## src/rtl/alu_pkg.sv

```systemverilog
// Shared opcodes, FSM states and flag bundle for the sequential ALU.
package alu_pkg;

    localparam logic [4:0] OP_ADDU = 5'b00000;
    localparam logic [4:0] OP_SUBU = 5'b00001;
    localparam logic [4:0] OP_ADD  = 5'b00010;
    localparam logic [4:0] OP_SUB  = 5'b00011;
    localparam logic [4:0] OP_AND  = 5'b00100;
    localparam logic [4:0] OP_OR   = 5'b00101;
    localparam logic [4:0] OP_XOR  = 5'b00110;
    localparam logic [4:0] OP_NOR  = 5'b00111;
    localparam logic [4:0] OP_LUI0 = 5'b01000;
    localparam logic [4:0] OP_LUI1 = 5'b01001;
    localparam logic [4:0] OP_SLTU = 5'b01010;
    localparam logic [4:0] OP_SLT  = 5'b01011;
    localparam logic [4:0] OP_SRA  = 5'b01100;
    localparam logic [4:0] OP_SRL  = 5'b01101;
    localparam logic [4:0] OP_SLL0 = 5'b01110;
    localparam logic [4:0] OP_SLL1 = 5'b01111;
    localparam logic [4:0] OP_MULU = 5'b10000;
    localparam logic [4:0] OP_DIVU = 5'b10001;

    typedef enum logic [1:0] {
        IDLE = 2'd0,
        BUSY = 2'd1,
        DONE = 2'd2
    } state_e;

    // Status flags in the order they are bundled on the result side.
    typedef struct packed {
        logic zero;
        logic carry;
        logic negative;
        logic overflow;
        logic div_zero;
        logic illegal;
    } flags_t;

    function automatic logic is_muldiv(input logic [4:0] op);
        return (op == OP_MULU) || (op == OP_DIVU);
    endfunction

endpackage

```

## src/rtl/alu_iter_muldiv.sv

```systemverilog
// Iterative unsigned shift-add multiplier / restoring divider, one step per cycle.
module alu_iter_muldiv #(
    parameter int unsigned WIDTH = 32
) (
    input  logic             clk,
    input  logic             rst_n,
    input  logic             start,
    input  logic             is_div,
    input  logic [WIDTH-1:0] a,
    input  logic [WIDTH-1:0] b,
    output logic             done_c,
    output logic [WIDTH-1:0] lo_c,
    output logic [WIDTH-1:0] hi_c
);

    localparam int unsigned SHW = $clog2(WIDTH);

    logic [SHW-1:0]   cnt_q, cnt_d;
    logic             busy_q, busy_d;
    logic             div_q, div_d;
    logic [WIDTH-1:0] m_q, m_d;
    logic [WIDTH-1:0] hi_q, hi_d;
    logic [WIDTH-1:0] lo_q, lo_d;

    logic [WIDTH-1:0] addend;
    logic [WIDTH:0]   mul_sum;
    logic [WIDTH:0]   div_shift;
    logic [WIDTH:0]   div_diff;
    logic             div_ge;

    // hi:lo is the product accumulator (multiplier in lo) or remainder:dividend.
    always_comb begin
        cnt_d  = cnt_q;
        busy_d = busy_q;
        div_d  = div_q;
        m_d    = m_q;
        hi_d   = hi_q;
        lo_d   = lo_q;
        done_c = 1'b0;

        addend    = lo_q[0] ? m_q : '0;
        mul_sum   = {1'b0, hi_q} + {1'b0, addend};
        div_shift = {hi_q, lo_q[WIDTH-1]};
        div_diff  = div_shift - {1'b0, m_q};
        div_ge    = div_shift >= {1'b0, m_q};

        if (start) begin
            m_d    = is_div ? b : a;
            lo_d   = is_div ? a : b;
            hi_d   = '0;
            cnt_d  = '0;
            busy_d = 1'b1;
            div_d  = is_div;
        end else if (busy_q) begin
            if (div_q) begin
                hi_d = div_ge ? div_diff[WIDTH-1:0] : div_shift[WIDTH-1:0];
                lo_d = {lo_q[WIDTH-2:0], div_ge};
            end else begin
                hi_d = mul_sum[WIDTH:1];
                lo_d = {mul_sum[0], lo_q[WIDTH-1:1]};
            end
            cnt_d = cnt_q + SHW'(1);
            if (cnt_q == SHW'(WIDTH - 1)) begin
                busy_d = 1'b0;
                done_c = 1'b1;
            end
        end
    end

    // The parent registers the post-step values on the final step edge.
    assign lo_c = lo_d;
    assign hi_c = hi_d;

    always_ff @(posedge clk or negedge rst_n) begin
        if (!rst_n) begin
            cnt_q  <= '0;
            busy_q <= 1'b0;
            div_q  <= 1'b0;
            m_q    <= '0;
            hi_q   <= '0;
            lo_q   <= '0;
        end else begin
            cnt_q  <= cnt_d;
            busy_q <= busy_d;
            div_q  <= div_d;
            m_q    <= m_d;
            hi_q   <= hi_d;
            lo_q   <= lo_d;
        end
    end

endmodule

```

## src/rtl/alu_seq.sv

```systemverilog
// Handshaked ALU: registered single-cycle ops plus iterative MULU/DIVU.
module alu_seq
    import alu_pkg::*;
#(
    parameter int unsigned WIDTH = 32
) (
    input  logic             clk,
    input  logic             rst_n,
    input  logic             in_valid,
    output logic             in_ready,
    input  logic [4:0]       op,
    input  logic [WIDTH-1:0] a,
    input  logic [WIDTH-1:0] b,
    output logic             out_valid,
    input  logic             out_ready,
    output logic [WIDTH-1:0] r,
    output logic [WIDTH-1:0] hi,
    output logic             zero,
    output logic             carry,
    output logic             negative,
    output logic             overflow,
    output logic             div_zero,
    output logic             illegal
);

    localparam int unsigned SHW  = $clog2(WIDTH);
    localparam int unsigned HALF = WIDTH / 2;

    state_e           state_q, state_d;
    logic             out_valid_q, out_valid_d;
    logic [WIDTH-1:0] r_q, r_d;
    logic [WIDTH-1:0] hi_q, hi_d;
    flags_t           flags_q, flags_d;
    logic             div_q, div_d;
    logic             bz_q, bz_d;

    logic             accept;
    logic             md_start;
    logic             md_done;
    logic             op_div;
    logic [WIDTH-1:0] md_lo;
    logic [WIDTH-1:0] md_hi;

    logic [WIDTH-1:0] alu_r;
    flags_t           alu_f;
    logic             alu_zn;
    logic [WIDTH:0]   sum;
    logic [WIDTH:0]   diff;
    logic             ltu;
    logic             ovf_add;
    logic             ovf_sub;
    logic [SHW-1:0]   sh;
    logic [SHW-1:0]   shm1;
    logic             sat;
    logic [WIDTH-1:0] sra_v;
    logic [WIDTH-1:0] srl_v;
    logic [WIDTH-1:0] sll_v;
    logic [WIDTH-1:0] rsrc;
    logic [WIDTH-1:0] lsrc;

    assign in_ready = (state_q == IDLE) || ((state_q == DONE) && out_ready);
    assign accept   = in_valid && in_ready;
    assign op_div   = (op == OP_DIVU);

    alu_iter_muldiv #(
        .WIDTH (WIDTH)
    ) u_muldiv (
        .clk    (clk),
        .rst_n  (rst_n),
        .start  (md_start),
        .is_div (op_div),
        .a      (a),
        .b      (b),
        .done_c (md_done),
        .lo_c   (md_lo),
        .hi_c   (md_hi)
    );

    // Single-cycle datapath; carry of a shift is the last bit shifted out.
    always_comb begin
        sum     = {1'b0, a} + {1'b0, b};
        diff    = {1'b0, a} - {1'b0, b};
        ltu     = diff[WIDTH];
        ovf_add = (a[WIDTH-1] == b[WIDTH-1]) && (sum[WIDTH-1] != a[WIDTH-1]);
        ovf_sub = (a[WIDTH-1] != b[WIDTH-1]) && (diff[WIDTH-1] != a[WIDTH-1]);
        sh      = a[SHW-1:0];
        shm1    = sh - SHW'(1);
        sat     = a >= WIDTH'(WIDTH);
        sra_v   = WIDTH'($signed(b) >>> sh);
        srl_v   = b >> sh;
        sll_v   = b << sh;
        rsrc    = b >> shm1;
        lsrc    = b << shm1;

        alu_r  = '0;
        alu_f  = '0;
        alu_zn = 1'b1;

        case (op)
            OP_ADDU: begin
                alu_r       = sum[WIDTH-1:0];
                alu_f.carry = sum[WIDTH];
            end
            OP_ADD: begin
                alu_r          = sum[WIDTH-1:0];
                alu_f.overflow = ovf_add;
            end
            OP_SUBU: begin
                alu_r       = diff[WIDTH-1:0];
                alu_f.carry = ltu;
            end
            OP_SUB: begin
                alu_r          = diff[WIDTH-1:0];
                alu_f.overflow = ovf_sub;
            end
            OP_AND: alu_r = a & b;
            OP_OR:  alu_r = a | b;
            OP_XOR: alu_r = a ^ b;
            OP_NOR: alu_r = ~(a | b);
            OP_LUI0, OP_LUI1: alu_r = {b[HALF-1:0], {HALF{1'b0}}};
            OP_SLT: begin
                alu_r          = {{(WIDTH-1){1'b0}}, diff[WIDTH-1] ^ ovf_sub};
                alu_f.overflow = ovf_sub;
            end
            OP_SLTU: begin
                alu_r       = {{(WIDTH-1){1'b0}}, ltu};
                alu_f.carry = ltu;
            end
            OP_SRA: begin
                if (sat) begin
                    alu_r       = {WIDTH{b[WIDTH-1]}};
                    alu_f.carry = b[WIDTH-1];
                end else begin
                    alu_r       = sra_v;
                    alu_f.carry = (sh != '0) && rsrc[0];
                end
            end
            OP_SRL: begin
                if (!sat) begin
                    alu_r       = srl_v;
                    alu_f.carry = (sh != '0) && rsrc[0];
                end
            end
            OP_SLL0, OP_SLL1: begin
                if (!sat) begin
                    alu_r       = sll_v;
                    alu_f.carry = (sh != '0) && lsrc[WIDTH-1];
                end
            end
            OP_MULU, OP_DIVU: alu_zn = 1'b0;
            default: begin
                alu_zn        = 1'b0;
                alu_f.illegal = 1'b1;
            end
        endcase

        if (alu_zn) begin
            alu_f.zero     = (alu_r == '0);
            alu_f.negative = alu_r[WIDTH-1];
        end
    end

    // Control: DONE with out_ready doubles as IDLE so results can stream.
    always_comb begin
        state_d     = state_q;
        out_valid_d = out_valid_q;
        r_d         = r_q;
        hi_d        = hi_q;
        flags_d     = flags_q;
        div_d       = div_q;
        bz_d        = bz_q;
        md_start    = 1'b0;

        case (state_q)
            IDLE, DONE: begin
                if ((state_q == DONE) && out_ready) begin
                    state_d     = IDLE;
                    out_valid_d = 1'b0;
                end
                if (accept) begin
                    if (is_muldiv(op)) begin
                        md_start    = 1'b1;
                        state_d     = BUSY;
                        out_valid_d = 1'b0;
                        div_d       = op_div;
                        bz_d        = (b == '0);
                    end else begin
                        state_d     = DONE;
                        out_valid_d = 1'b1;
                        r_d         = alu_r;
                        hi_d        = '0;
                        flags_d     = alu_f;
                    end
                end
            end
            BUSY: begin
                if (md_done) begin
                    state_d     = DONE;
                    out_valid_d = 1'b1;
                    r_d         = md_lo;
                    hi_d        = md_hi;
                    flags_d     = '0;
                    if (div_q) begin
                        flags_d.zero     = (md_lo == '0);
                        flags_d.div_zero = bz_q;
                    end else begin
                        flags_d.zero     = ({md_hi, md_lo} == '0);
                        flags_d.negative = md_hi[WIDTH-1];
                        flags_d.overflow = (md_hi != '0);
                    end
                end
            end
            default: begin
                state_d     = IDLE;
                out_valid_d = 1'b0;
            end
        endcase
    end

    always_ff @(posedge clk or negedge rst_n) begin
        if (!rst_n) begin
            state_q     <= IDLE;
            out_valid_q <= 1'b0;
            r_q         <= '0;
            hi_q        <= '0;
            flags_q     <= '0;
            div_q       <= 1'b0;
            bz_q        <= 1'b0;
        end else begin
            state_q     <= state_d;
            out_valid_q <= out_valid_d;
            r_q         <= r_d;
            hi_q        <= hi_d;
            flags_q     <= flags_d;
            div_q       <= div_d;
            bz_q        <= bz_d;
        end
    end

    assign out_valid = out_valid_q;
    assign r         = r_q;
    assign hi        = hi_q;
    assign zero      = flags_q.zero;
    assign carry     = flags_q.carry;
    assign negative  = flags_q.negative;
    assign overflow  = flags_q.overflow;
    assign div_zero  = flags_q.div_zero;
    assign illegal   = flags_q.illegal;

endmodule

```

## config.mk

```make
export PLATFORM = ihp-sg13g2
export DESIGN_NAME = alu_seq
export DESIGN_NICKNAME = d
export VERILOG_FILES = /design/src/rtl/alu_pkg.sv /design/src/rtl/alu_iter_muldiv.sv /design/src/rtl/alu_seq.sv
export SDC_FILE = /design/constraint.sdc
export NUM_CORES = 1
export LEC_CHECK = 0
export BUFFER_PORTS_ARGS = -buffer_cell sg13g2_buf_4
export CAP_MARGIN = 20
export CORE_MARGIN = 25
export CORE_UTILIZATION = 25
export DETAILED_ROUTE_END_ITERATION = 10
export PLACE_DENSITY_LB_ADDON = 0.12
export SETUP_SLACK_MARGIN = 0.05
export SYNTH_ARGS = -nofsm -noshare
export SYNTH_HDL_FRONTEND = slang
export SYNTH_SLANG_ARGS = --single-unit
```

## constraint.sdc

```tcl
create_clock -name clk -period 3.8 [get_ports clk]
set_clock_uncertainty 0.1 [all_clocks]
set_input_delay 0.76 -clock clk [delete_from_list [all_inputs] [get_ports clk]]
set_output_delay 0.76 -clock clk [all_outputs]
set_load 0.05 [all_outputs]
```

==> results list, run 1 <==
- Headroom to the max-slew limit came out at 77.21%.
- After technology mapping, the gate count stands at 3726.
- Violations in the final reports: fanout limit
* Synthesis-to-layout area growth: 22.73%
- The count of final max-slew check failures came to 0.
- RSZ-0062 raised after global routing: true
- In this run the remaining antenna-violating nets after routing total 0.
- Average wire length per cell after detail routing: 40.82 microns
* Worst Setup Path Type: input port to flip-flop
- Part of the cycle the worst path needs: 99.06%
* Via Count: 31160
- In the routed layout, each cell is associated on average with a via count of 6.762.
- Largest buffer count on any clock path: 3
- Final number of hold-violating endpoints: 0
* Filler cell count: 12506
* Number of global-route vias before repair: 30844
- I/O Buffers: 144
- Multi-input gate area: 0.03084 sq mm
* Outcome: complete, but fails checks
* Total Wirelength: 188100 microns
- The netlist uses 41 different library cells.
* DR DRC count: 0
* Clock edge transition at the registers on the reported setup and hold paths: 0.02 ns
* Antenna violations before repair: 1
- Hold timing on the final database bottoms out at a slack of 0.1839 ns.
- Hold Path Class: flip-flop to flip-flop
* Post-Syn Area: 0.04441 sq mm
* Worst setup timing slack at the placement stage: -0.6498 ns
- Crit-path max cell delay: 0.25 ns
- The number of buffers and inverters on the critical path is 6.
* First drt pass iteration count: 5
* Slew of the pin with the lowest slew margin: 0.5715 ns
- The share of the Yosys chip area taken by registers is 19.42%.
- Across the run, the number of max-cap violations was 0.
- After clock tree synthesis, the flow added hold-fix buffers numbering 0.
- STA classifies the critical path startpoint as an input port.
- Root Buffer Master: sg13g2_buf_16
* Leakage power: 7819 nW
- Endpoint arrival time on the critical path: 3.84 ns
- The number of max-fanout violations in the final report was 1.
- The core region is 0.1766 sq mm.
- At the end of the flow the core is filled with cells to 30.86%.
- The worst setup path is captured at a flip-flop.
* First-pass GRT wire length: 262900 microns
* Synth Register Bits: 176
- Detailed placement ended at an HPWL of 161300 microns.
* Mean Syn Cell Area: 11.92 sq um
- Deepest level of the CTS H-tree: 5
* Pin count of the biggest net entering global routing: 17
* Critical path, cell by cell: buf_8 -> buf_8 -> buf_8 -> a21o_1 -> a21o_1 -> a221oi_1 -> o21ai_1 -> buf_2 -> buf_1 -> nand4_1 -> nand3_1 -> a221oi_1 -> nor2b_1 -> nor4_2 -> nand2_2 -> nor4_2 -> buf_2 -> and4_1 -> nand4_1 -> nor4_1 -> nand4_1 -> o21ai_1 -> a21o_1
- Global-route usage over all layers: 10.68%
- Once routing completed, OpenROAD measured the worst setup slack at 0.03555 ns.
* Chip width: 471.5 microns
* TAP cells: 0
- CTS saw 176 sinks.
* Clock tree from TritonCTS: done
* Ratio of cells with drive above 1 in the final layout: 10.44%
* Final number of setup-violating endpoints: 0
- In this run the count of I/O pins placed on the die edge is 145.
- Sum of negative setup slack: 0 ns
- Die footprint: 0.2223 sq mm
- At the end of routability-driven placement, the weighted congestion stood at 0.5354.
- Cell type group with the largest total delay on the critical path: simple AND/OR/NAND/NOR gates
- Power density relative to cell area: 247.5 mW/mm^2
* Timing-limited maximum frequency: 0.2656 GHz
- Data on the critical path is required at its endpoint by 3.88 ns.
- FF/Latch Area: 0.008638 sq mm
* Count of antenna diodes in the layout: 0
* Initial cell density of the core: 25.14%
- Most used DFF post-synth: sg13g2_dfrbpq_1
- Critical-path maximum fanout: 8
- YS warnings: 1
- The number of nets in the synthesized netlist is 3799.
- After floorplanning, the core was divided into 111 placement rows.
- The later pin in the worst-skew pair is clocked with a latency of 0.32 ns.
* Maximum VDD drop: 7794 uV
- After global routing the overflow that remains totals 0.
* Num CTS Buffers: 49
- Measured along the y axis, the die boundary spans 471.5 microns.
- Initial DRC Count: 2434
- The routed design could run at a clock period as short as 3.764 ns.
- Critical path's slowest cell: sg13g2_a221oi_1
* Net count, final: 4667
- Post-layout power: 13.49 mW
## routing by layer
layer / global-route usage (%) / up-vias / routed length, microns
Metal4: 0.3706 / 18 / 10760
Metal2: 26.32 / 15063 / 94370
Metal1: - / 14955 / -
Metal5: 0 / - / 185
Metal3: 16.93 / 1124 / 82760
## cell type report
cell class | instances | area share, %
Inverter | 132 | 1.345
Sequential cell | 176 | 15.85
Clock inverter | 16 | 0.1598
Multi-Input combinational cell | 2911 | 56.58
Timing Repair Buffer | 1324 | 21.99
Clock buffer | 49 | 4.078
## cell families after synthesis
| logic type | share of synthesized area (%) |
|---|---|
| AOI/OAI and AO/OA | 22.99 |
| xor gates and xnor gates | 5.001 |
| buffers and inverters | 11.78 |
| DFF | 19.42 |
| muxes | 10.25 |
| and+or+nand+nor | 30.57 |
## power by group
part | internal [mW] | total, mW | switching, mW
registers | 3.26 | 3.70 | 0.443
clock network | 1.88 | 2.67 | 0.777
logic | 2.74 | 7.12 | 4.38
total | 7.88 | 13.5 | 5.60
## timing repair
item | 4_1_cts | 5_1_grt
pin swaps | 9 | 74
setup buffers | 33 | 37
endpoints found under the hold margin | 0 | 0
gates resized for setup | 15 | 73
setup endpoints to repair | 1 | 10
## path summary, 6_finish.rpt
check                                       from           endpoint  slack, ns  cells after the start
worst max-delay path                        a[0]               zero       0.04                     23
worst min-delay path                       r[16]              r[16]       0.18                      2
worst max register to register  u_muldiv.lo_q[0]               zero       0.34                     21
worst min register to register             r[16]              r[16]       0.18                      2
max in group asynchronous                  rst_n    u_muldiv.busy_q       2.18                      4
min in group asynchronous                  rst_n  u_muldiv.hi_q[25]       0.74                      2
## cells in the mapped netlist (all sizes together), types with 103 or more instances
cell type  number  area (sq um)
buf           507          4496
a22oi         123          1334
nand2         425          3092
nand3         151          1370
nand2b        104         959.8
xnor2         106          1539
a21oi         279          2558
inv           132         733.0
nor3          118          1085
and2          103         934.4
mux2          150          2722
nor2          285          2072
dfrbpq        176          8622
o21ai         432          3919
## per-stage QoR
step,instance area (sq um),std cells
floorplan,44410,3726
global placement,51180,4477
detailed placement,51190,4479
CTS,53850,4577
global route,54500,4608
finish,54500,4608
## registers in the layout (all words and copies together) (netlist names)
| name | flops |
|---|---|
| bz_q | 1 |
| u_muldiv.busy_q | 1 |
| illegal | 1 |
| div_zero | 1 |
| zero | 1 |
| negative | 1 |
| r | 32 |
| carry | 1 |
| state_q | 2 |
| overflow | 1 |
| u_muldiv.cnt_q | 5 |
| u_muldiv.m_q | 32 |
| u_muldiv.lo_q | 32 |
| hi | 32 |
| u_muldiv.hi_q | 32 |
| div_q | 1 |
## cell usage in the layout, fill, tap and decap left out, types with 5 or more instances in the layout
cell,instances
sg13g2_nand2b_2,5
sg13g2_and3_1,22
sg13g2_or4_1,15
sg13g2_dfrbpq_2,9
sg13g2_inv_1,142
sg13g2_a21o_1,79
sg13g2_inv_2,5
sg13g2_buf_1,972
sg13g2_dfrbpq_1,167
sg13g2_nand4_1,80
sg13g2_or3_1,19
sg13g2_nand3b_1,19
sg13g2_nor4_1,47
sg13g2_nand2_2,6
sg13g2_nor2b_1,69
sg13g2_a221oi_1,94
sg13g2_o21ai_1,432
sg13g2_mux2_1,146
sg13g2_buf_16,52
sg13g2_nor2b_2,5
sg13g2_xor2_1,47
sg13g2_nor2_1,281
sg13g2_nand2b_1,99
sg13g2_buf_8,45
sg13g2_nand3_1,151
sg13g2_and2_1,103
sg13g2_nand2_1,419
sg13g2_buf_4,179
sg13g2_nor3_2,7
sg13g2_and4_1,18
sg13g2_xnor2_1,106
sg13g2_a21oi_1,270
sg13g2_or2_1,48
sg13g2_a21oi_2,9
sg13g2_nor3_1,111
sg13g2_nor4_2,22
sg13g2_a22oi_1,123
sg13g2_mux4_1,48
sg13g2_buf_2,125
## tightest hold or removal path, delay by kind of cell, from the launching register on
family	cells	cell delay [ns]
compound gates	1	0.04
simple gates	1	0.04
flops	1	0.17
Note: power is estimated with default switching activity, not from simulation.
==> run 2, diff against run 1 <==
--- a/config.mk
+++ b/config.mk
@@ -10,6 +10,7 @@
 export CORE_MARGIN = 25
 export CORE_UTILIZATION = 25
 export DETAILED_ROUTE_END_ITERATION = 10
+export GPL_TIMING_DRIVEN = 0
 export PLACE_DENSITY_LB_ADDON = 0.12
 export SETUP_SLACK_MARGIN = 0.05
 export SYNTH_ARGS = -nofsm -noshare
==> results list, run 2 (synthesis gave the netlist of run 1 again) <==
* Outcome: complete, but fails checks
* Violations in the final reports: fanout limit, setup timing
* Global-route usage over all layers: 12.31% (+1.6 points)
- The critical path is of the input port to flip-flop type.
* Synthesis-to-layout area growth: 21.07%
- First drt pass iteration count: 5 (unchanged)
- The area used by multi-input combinational logic is 0.03096 sq mm (+0.40%).
- Max-cap check violation count: 0 (unchanged)
- The global-route wire length before repair is 294100 microns (+12%).
* Clock edge transition at the registers on the reported setup and hold paths: 0.02 ns (about the same)
- The leakage power is 7883 nW (+0.82%).
- The remaining routing DRC violations is 0 (unchanged).
- The final routed wire length divided by cell count came to 49.47 microns (+21%).
- The number of CTS-inserted buffers came to 49 (unchanged).
- Die footprint: 0.2223 sq mm (unchanged)
* Final number of setup-violating endpoints: 5 (+5)
- The number of diodes added for antenna fixing is 0 (unchanged).
* Post-DR vias/cell: 7.428 (+9.8%)
- I/O pin cnt: 145 (unchanged)
- Initial DRC Count: 3164 (+30%)
* Critical-path maximum fanout: 8 (unchanged)
- Area inside the core boundary: 0.1766 sq mm (unchanged)
* FF/Latch Area: 0.008622 sq mm (-0.19%)
- Metal4 Wirelength: 21180 microns (+97%)
* Maximum VDD drop: 7447 uV (-4.5%)
- The final cell count without fillers was 4388 (-4.8%).
- The number of vias after detailed routing is 32595 (+4.6%).
- CTS sink count: 176 (unchanged)
- The number of failing hold endpoints at the final stage was 0 (unchanged).
- Half-perimeter wire length of the detailed placement result: 181400 microns (+12%)
- Initial cell density of the core: 25.14% (unchanged)
* Metal2 wire length: 96590 microns (+2.4%)
- The share of the clock period used by the worst path was 105.8% (+6.7 points).
- The length of routed Metal3 wiring was 98080 microns (+19%).
- The slew of the pin with the lowest slew margin came to 0.6560 ns (+0.08449 ns).
- Setup repair after global routing could not meet its margin everywhere.
- The count of inserted tapcells came to 0 (unchanged).
- The worst setup path is launched from an input port.
- I/O Buffers: 85 (-41%)
* Final setup slack of the worst path: -0.2187 ns (-0.2543 ns)
* Final hold slack: 0.1847 ns (+0.0008770 ns)
* Power density relative to cell area: 269.7 mW/mm^2 (+9.0%)
- Number of max-slew violations in the final report: 0 (unchanged)
- Commonest cells after routing, fill and taps aside: sg13g2_buf_1, sg13g2_o21ai_1, sg13g2_nand2_1
- Chip width: 471.5 microns (unchanged)
- Most common cell after layout, fill and taps aside: sg13g2_buf_1
- The via count of the first global-routing pass came to 31426 (+1.9%).
* Filler cell count: 12498 (-0.064%)
* Endpoint arrival time on the critical path: 4.11 ns (+0.27 ns)
- The clock latency on the worst-skew pair came to 0.32 ns (about the same).
* Antenna viol nets, final: 0 (unchanged)
* Post-layout power: 14.50 mW (+7.5%)
- Total global routing overflow: 0 (unchanged)
- Total Wirelength: 217100 microns (+15%)
- Timing-limited maximum frequency: 0.2488 GHz (-6.3%)
- The maximum root-to-sink buffer count was 3 (unchanged).
* Final Critical Period: 4.019 ns (+0.2543 ns)
* Max-fanout violation count: 1 (unchanged)
- The min-delay analysis places its worst path in the category flip-flop to flip-flop.
* Antenna violations before repair: 9 (+8)
- Critical Path RT: 3.89 ns (about the same)
* Pin count of the biggest net entering global routing: 17 (unchanged)
- Root Buffer Master: sg13g2_buf_16
* Ratio of cells with drive above 1 in the final layout: 14.06% (+3.6 points)
- Net count, final: 4447 (-4.7%)
- Relative slew slack: 73.84% (-3.4 points)
- Endpoint kind of the worst setup timing path: flip-flop
* Sum of negative setup slack: -0.7000 ns (-0.7000 ns)
- The vertical die dimension was 471.5 microns (unchanged).
- TritonCTS built the clock tree.
- The H-tree level count was 5 (unchanged).
- Final weighted congestion in routability-driven placement: 0.5784 (+8.0%)
- Placed cell count: 4145 (-7.5%)
- Placement Rows: 111 (unchanged)
run 2: cell types whose count changed in the layout (fill, tap and decap cells not counted), moves of 9 or more:
| cell | previous run | this run |
|---|---|---|
| sg13g2_a21oi_1 | 270 | 258 |
| sg13g2_a21oi_2 | 9 | 21 |
| sg13g2_buf_1 | 972 | 635 |
| sg13g2_buf_2 | 125 | 223 |
| sg13g2_buf_8 | 45 | 64 |
| sg13g2_dfrbpq_1 | 167 | 176 |
| sg13g2_dfrbpq_2 | 9 | 0 |
| sg13g2_nand2_1 | 419 | 410 |
| sg13g2_nand2_2 | 6 | 15 |
run 2: path summary, 6_finish.rpt:
path                                         end  slack [ns]  cells after the start               from
worst max-delay path                        zero       -0.22                     23               a[3]
worst min-delay path                      hi[10]        0.18                      2             hi[10]
worst max register to register              zero        0.08                     25  u_muldiv.hi_q[11]
worst min register to register            hi[10]        0.18                      2             hi[10]
max in group asynchronous                 hi[11]        1.93                      5              rst_n
min in group asynchronous       u_muldiv.m_q[19]        0.81                      2              rst_n
run 2: through the flow:
step	instance area (sq um)	setup WS, ns	util, %
after global routing	53770	-0.3545	30.44
final	53770	-0.2187	30.44
after floorplan	44410	0.2272	-
after detailed placement	48070	-2.563	27.21
after global placement	45640	-1.352	25.84
after CTS	53220	0.04094	30.13
run 2: repair_timing:
item	in CTS	in global routing
setup buffers	158	27
gates resized for setup	322	78
endpoints found under the setup margin	126	35
pin swaps	87	57
hold buffers	0	0
gates cloned	0	0
run 2: where the power goes:
part / internal, mW / switching [mW]
Combinational: 3.22 / 5.17
Sequential: 3.24 / 0.193
Clock: 1.88 / 0.787
Total: 8.34 / 6.15
run 2: final cells by class:
class	instances	area share, %
plain buffers	503	8.949
clock buffers	49	4.134
clock inverters	16	0.1620
inverters	132	1.397
multi-input cells	2911	57.59
flip-flops and latches	176	16.04
repair buffers	601	11.74
run 2: per-layer routing:
metal   share of wire, %  vias to the layer above  global-route usage (%)
Metal1                 -                    14501                       -
Metal2                44                    16016                   28.43
Metal3                45                     1959                   20.25
Metal4               9.8                      119                   1.367
Metal5              0.56                        -                 0.06679
run 2: critical path: stages:
cell,delay (ns)
sg13g2_buf_1,0.11
sg13g2_buf_2,0.15
sg13g2_buf_2,0.16
sg13g2_inv_2,0.09
sg13g2_buf_4,0.13
sg13g2_buf_2,0.12
sg13g2_buf_4,0.11
sg13g2_buf_1,0.13
sg13g2_buf_2,0.14
sg13g2_buf_2,0.12
sg13g2_buf_4,0.13
sg13g2_o21ai_1,0.28
sg13g2_o21ai_1,0.21
sg13g2_nor2_2,0.12
sg13g2_o21ai_1,0.17
sg13g2_a221oi_1,0.13
sg13g2_buf_2,0.12
sg13g2_and4_1,0.15
sg13g2_nand4_1,0.16
sg13g2_nor4_1,0.18
sg13g2_nand4_1,0.20
sg13g2_o21ai_1,0.14
sg13g2_a21o_1,0.10
==> run 3, diff against run 2 <==
--- a/config.mk
+++ b/config.mk
@@ -12,6 +12,7 @@
 export DETAILED_ROUTE_END_ITERATION = 10
 export GPL_TIMING_DRIVEN = 0
 export PLACE_DENSITY_LB_ADDON = 0.12
+export REMOVE_ABC_BUFFERS = 1
 export SETUP_SLACK_MARGIN = 0.05
 export SYNTH_ARGS = -nofsm -noshare
 export SYNTH_HDL_FRONTEND = slang
==> constraint.sdc (replaced) <==
create_clock -name clk -period 3.6 [get_ports clk]
set_clock_uncertainty 0.1 [all_clocks]
set_input_delay 0.72 -clock clk [delete_from_list [all_inputs] [get_ports clk]]
set_output_delay 0.72 -clock clk [all_outputs]
set_load 0.05 [all_outputs]
==> results list, run 3 (synthesis gave the netlist of run 1 again) <==
- The run finished, with violations left.
- The checks that failed: fanout limit, setup timing.
- Initial cell density of the core: 25.14% (unchanged)
- The placed instance count was 3894 (-6.1%).
* Number of global-route vias before repair: 30039 (-4.4%)
- Placement Rows: 111 (unchanged)
- The number of cells on the worst hold path is 2 (unchanged).
* I/O pin cnt: 145 (unchanged)
* Pin count of the biggest net entering global routing: 17 (unchanged)
* Antenna viol nets, final: 0 (unchanged)
* Final number of setup-violating endpoints: 10 (+5)
- TritonCTS built the clock tree.
- The final cell area excluding filler cells came to 0.05408 sq mm (+0.58%).
- First-pass GRT wire length: 270600 microns (-8.0%)
- Critical-path maximum fanout: 8 (unchanged)
* Ratio of cells with drive above 1 in the final layout: 14.48% (+0.42 points)
- Hold Path Class: flip-flop to flip-flop
- Layout Cells excl Fill: 4308 (-1.8%)
* Post-layout power: 14.71 mW (+1.4%)
- The remaining routing DRC violations is 0 (unchanged).
- The relative slew slack came to 77.66% (+3.8 points).
- Leakage power: 7904 nW (+0.27%)
- Setup repair after global routing could not meet its margin everywhere.
- Timing-limited maximum frequency: 0.2324 GHz
- The path depth of the worst reg2reg path is 35 (+40%).
- The final estimated routing congestion in global placement was 0.5231 (-9.6%).
* Final setup slack of the worst path: -0.7022 ns (-0.4835 ns)
- Maximum VDD drop: 10970 uV (+47%)
* Antenna violations before repair: 3 (-6)
* Filler cell count: 12303 (-1.6%)
- Part of the cycle the worst path needs: 119.5%
- Max-cap check violation count: 0 (unchanged)
- Count of antenna diodes in the layout: 0 (unchanged)
* Most frequent cell on the critical path: sg13g2_buf_1
* Crit path depth: 42 (+83%)
- The detailed-route vias per instance was 7.294 (-1.8%).
- CTS Hold Buffers Added: 0 (unchanged)
- The residual overflow from global routing came to 0 (unchanged).
- The die boundary width came to 471.5 microns (unchanged).
- Net count, final: 4367 (-1.8%)
- Final Critical Period: 4.302 ns
- The critical path is of the input port to flip-flop type.
- Synthesis-to-layout area growth: 21.77%
* Endpoint arrival time on the critical path: 4.40 ns (+0.29 ns)
- Final Util: 30.62% (+0.18 points)
- Total Wirelength: 198500 microns (-8.6%)
- Post-place instance area: 0.04586 sq mm (-4.6%)
* I/O Buffers: 144 (+69%)
- The maximum root-to-sink buffer count is 3 (unchanged).
- Leaving out fill and tap cells, the most frequent cell in the layout is sg13g2_buf_1.
- CTS sink count: 176 (unchanged)
- The kind of cell with the highest combined delay along the critical path is buffers and inverters.
- The aggregate global-route resource usage was 11.17% (-1.1 points).
* Die footprint: 0.2223 sq mm (unchanged)
- Crit path buffers/inverters: 33 (+21)
* Final number of hold-violating endpoints: 0 (unchanged)
- Power density relative to cell area: 272.0 mW/mm^2 (+0.84%)
- The worst hold slack across all endpoints came to 0.1839 ns (-0.0007820 ns).
- The tree is rooted in a sg13g2_buf_16.
- Endpoint kind of the worst setup timing path: flip-flop
* Initial DRC Count: 2801 (-11%)
* Clock edge transition at the registers on the reported setup and hold paths: 0.02 ns (about the same)
* Area inside the core boundary: 0.1766 sq mm (unchanged)
- Floorplan die height: 471.5 microns (unchanged)
- Via Count: 31421 (-3.6%)
- The slew of the pin with the lowest slew margin is 0.5601 ns (-0.09581 ns).
- TAP cells: 0 (unchanged)
- First drt pass iteration count: 5 (unchanged)
* Later-pin clock latency in the skew report: 0.33 ns (about the same)
- The largest stage delay on the critical path is 0.27 ns (about the same).
- Commonest cells after routing, fill and taps aside: sg13g2_buf_1, sg13g2_o21ai_1, sg13g2_nand2_1
- Number of max-slew violations in the final report: 0 (unchanged)
- Critical path's slowest cell: sg13g2_o21ai_1
* Startpoint types: input port
* Half-perimeter wire length of the detailed placement result: 160800 microns (-11%)
* Deepest level of the CTS H-tree: 5 (unchanged)
* Critical Path RT: 3.70 ns (-0.19 ns)
* Num CTS Buffers: 49 (unchanged)
* Average wire length per cell after detail routing: 46.07 microns (-6.9%)
* Max-fanout violation count: 1 (unchanged)
==> run 3: where the power goes <==
| group | total [mW] | switching (mW) | internal, mW |
|---|---|---|---|
| clock | 2.85 | 0.856 | 1.99 |
| combinational | 8.04 | 4.90 | 3.14 |
| sequential | 3.82 | 0.377 | 3.44 |
==> run 3: routing by layer <==
layer   GRT usage [%]  wire length (microns)  vias up  share of wire [%]
Metal1              -                      -    14357                  -
Metal2          26.91                  94940    15328                 48
Metal4         0.8343                  15900       65                8.0
Metal3          17.83                  87150     1671                 44
Metal5              0                    496        -               0.25
==> run 3: through the flow <==
stage	setup slack (ns)	setup TNS (ns)
final	-0.7022	-2.930
after floorplan	-1.509	-73.57
after global placement	-5.441	-460.53
after CTS	-0.3732	-0.8938
after detailed placement	-2.348	-61.89
after global routing	-0.6335	-3.916
==> run 3: cell type report <==
| cell class | instances | area (sq um) | area share (%) |
|---|---|---|---|
| clock buffer | 49 | 2223 | 4.110 |
| clock inverter | 16 | 87.09 | 0.1610 |
| inverter | 132 | 776.6 | 1.436 |
| multi-input combinational | 2911 | 31150 | 57.60 |
| sequential | 176 | 8655 | 16.00 |
| timing repair buffer | 1024 | 11190 | 20.68 |
==> run 3: repair_timing <==
| action | in CTS | in global routing |
|---|---|---|
| hold endpoints to repair | 0 | 0 |
| gates resized for setup | 512 | 92 |
| endpoints found under the setup margin | 88 | 24 |
| pin swaps | 130 | 63 |
| cloned | 0 | 0 |
| setup buffers | 324 | 76 |
==> run 3: final timing paths <==
path	start	to	slack, ns
hold reg to reg	r[24]	r[24]	0.18
min in group asynchronous	rst_n	u_muldiv.lo_q[29]	0.75
max in group asynchronous	rst_n	u_muldiv.m_q[3]	1.54
hold / removal	r[24]	r[24]	0.18
setup / recovery	a[18]	r[2]	-0.70
setup reg to reg	state_q[0]	r[3]	-0.46
==> run 3: tightest hold or removal path, cell delays in order (launching register included) <==
cell and delay [ns]:
sg13g2_dfrbpq_1 0.18, sg13g2_nand2_1 0.04, sg13g2_o21ai_1 0.04
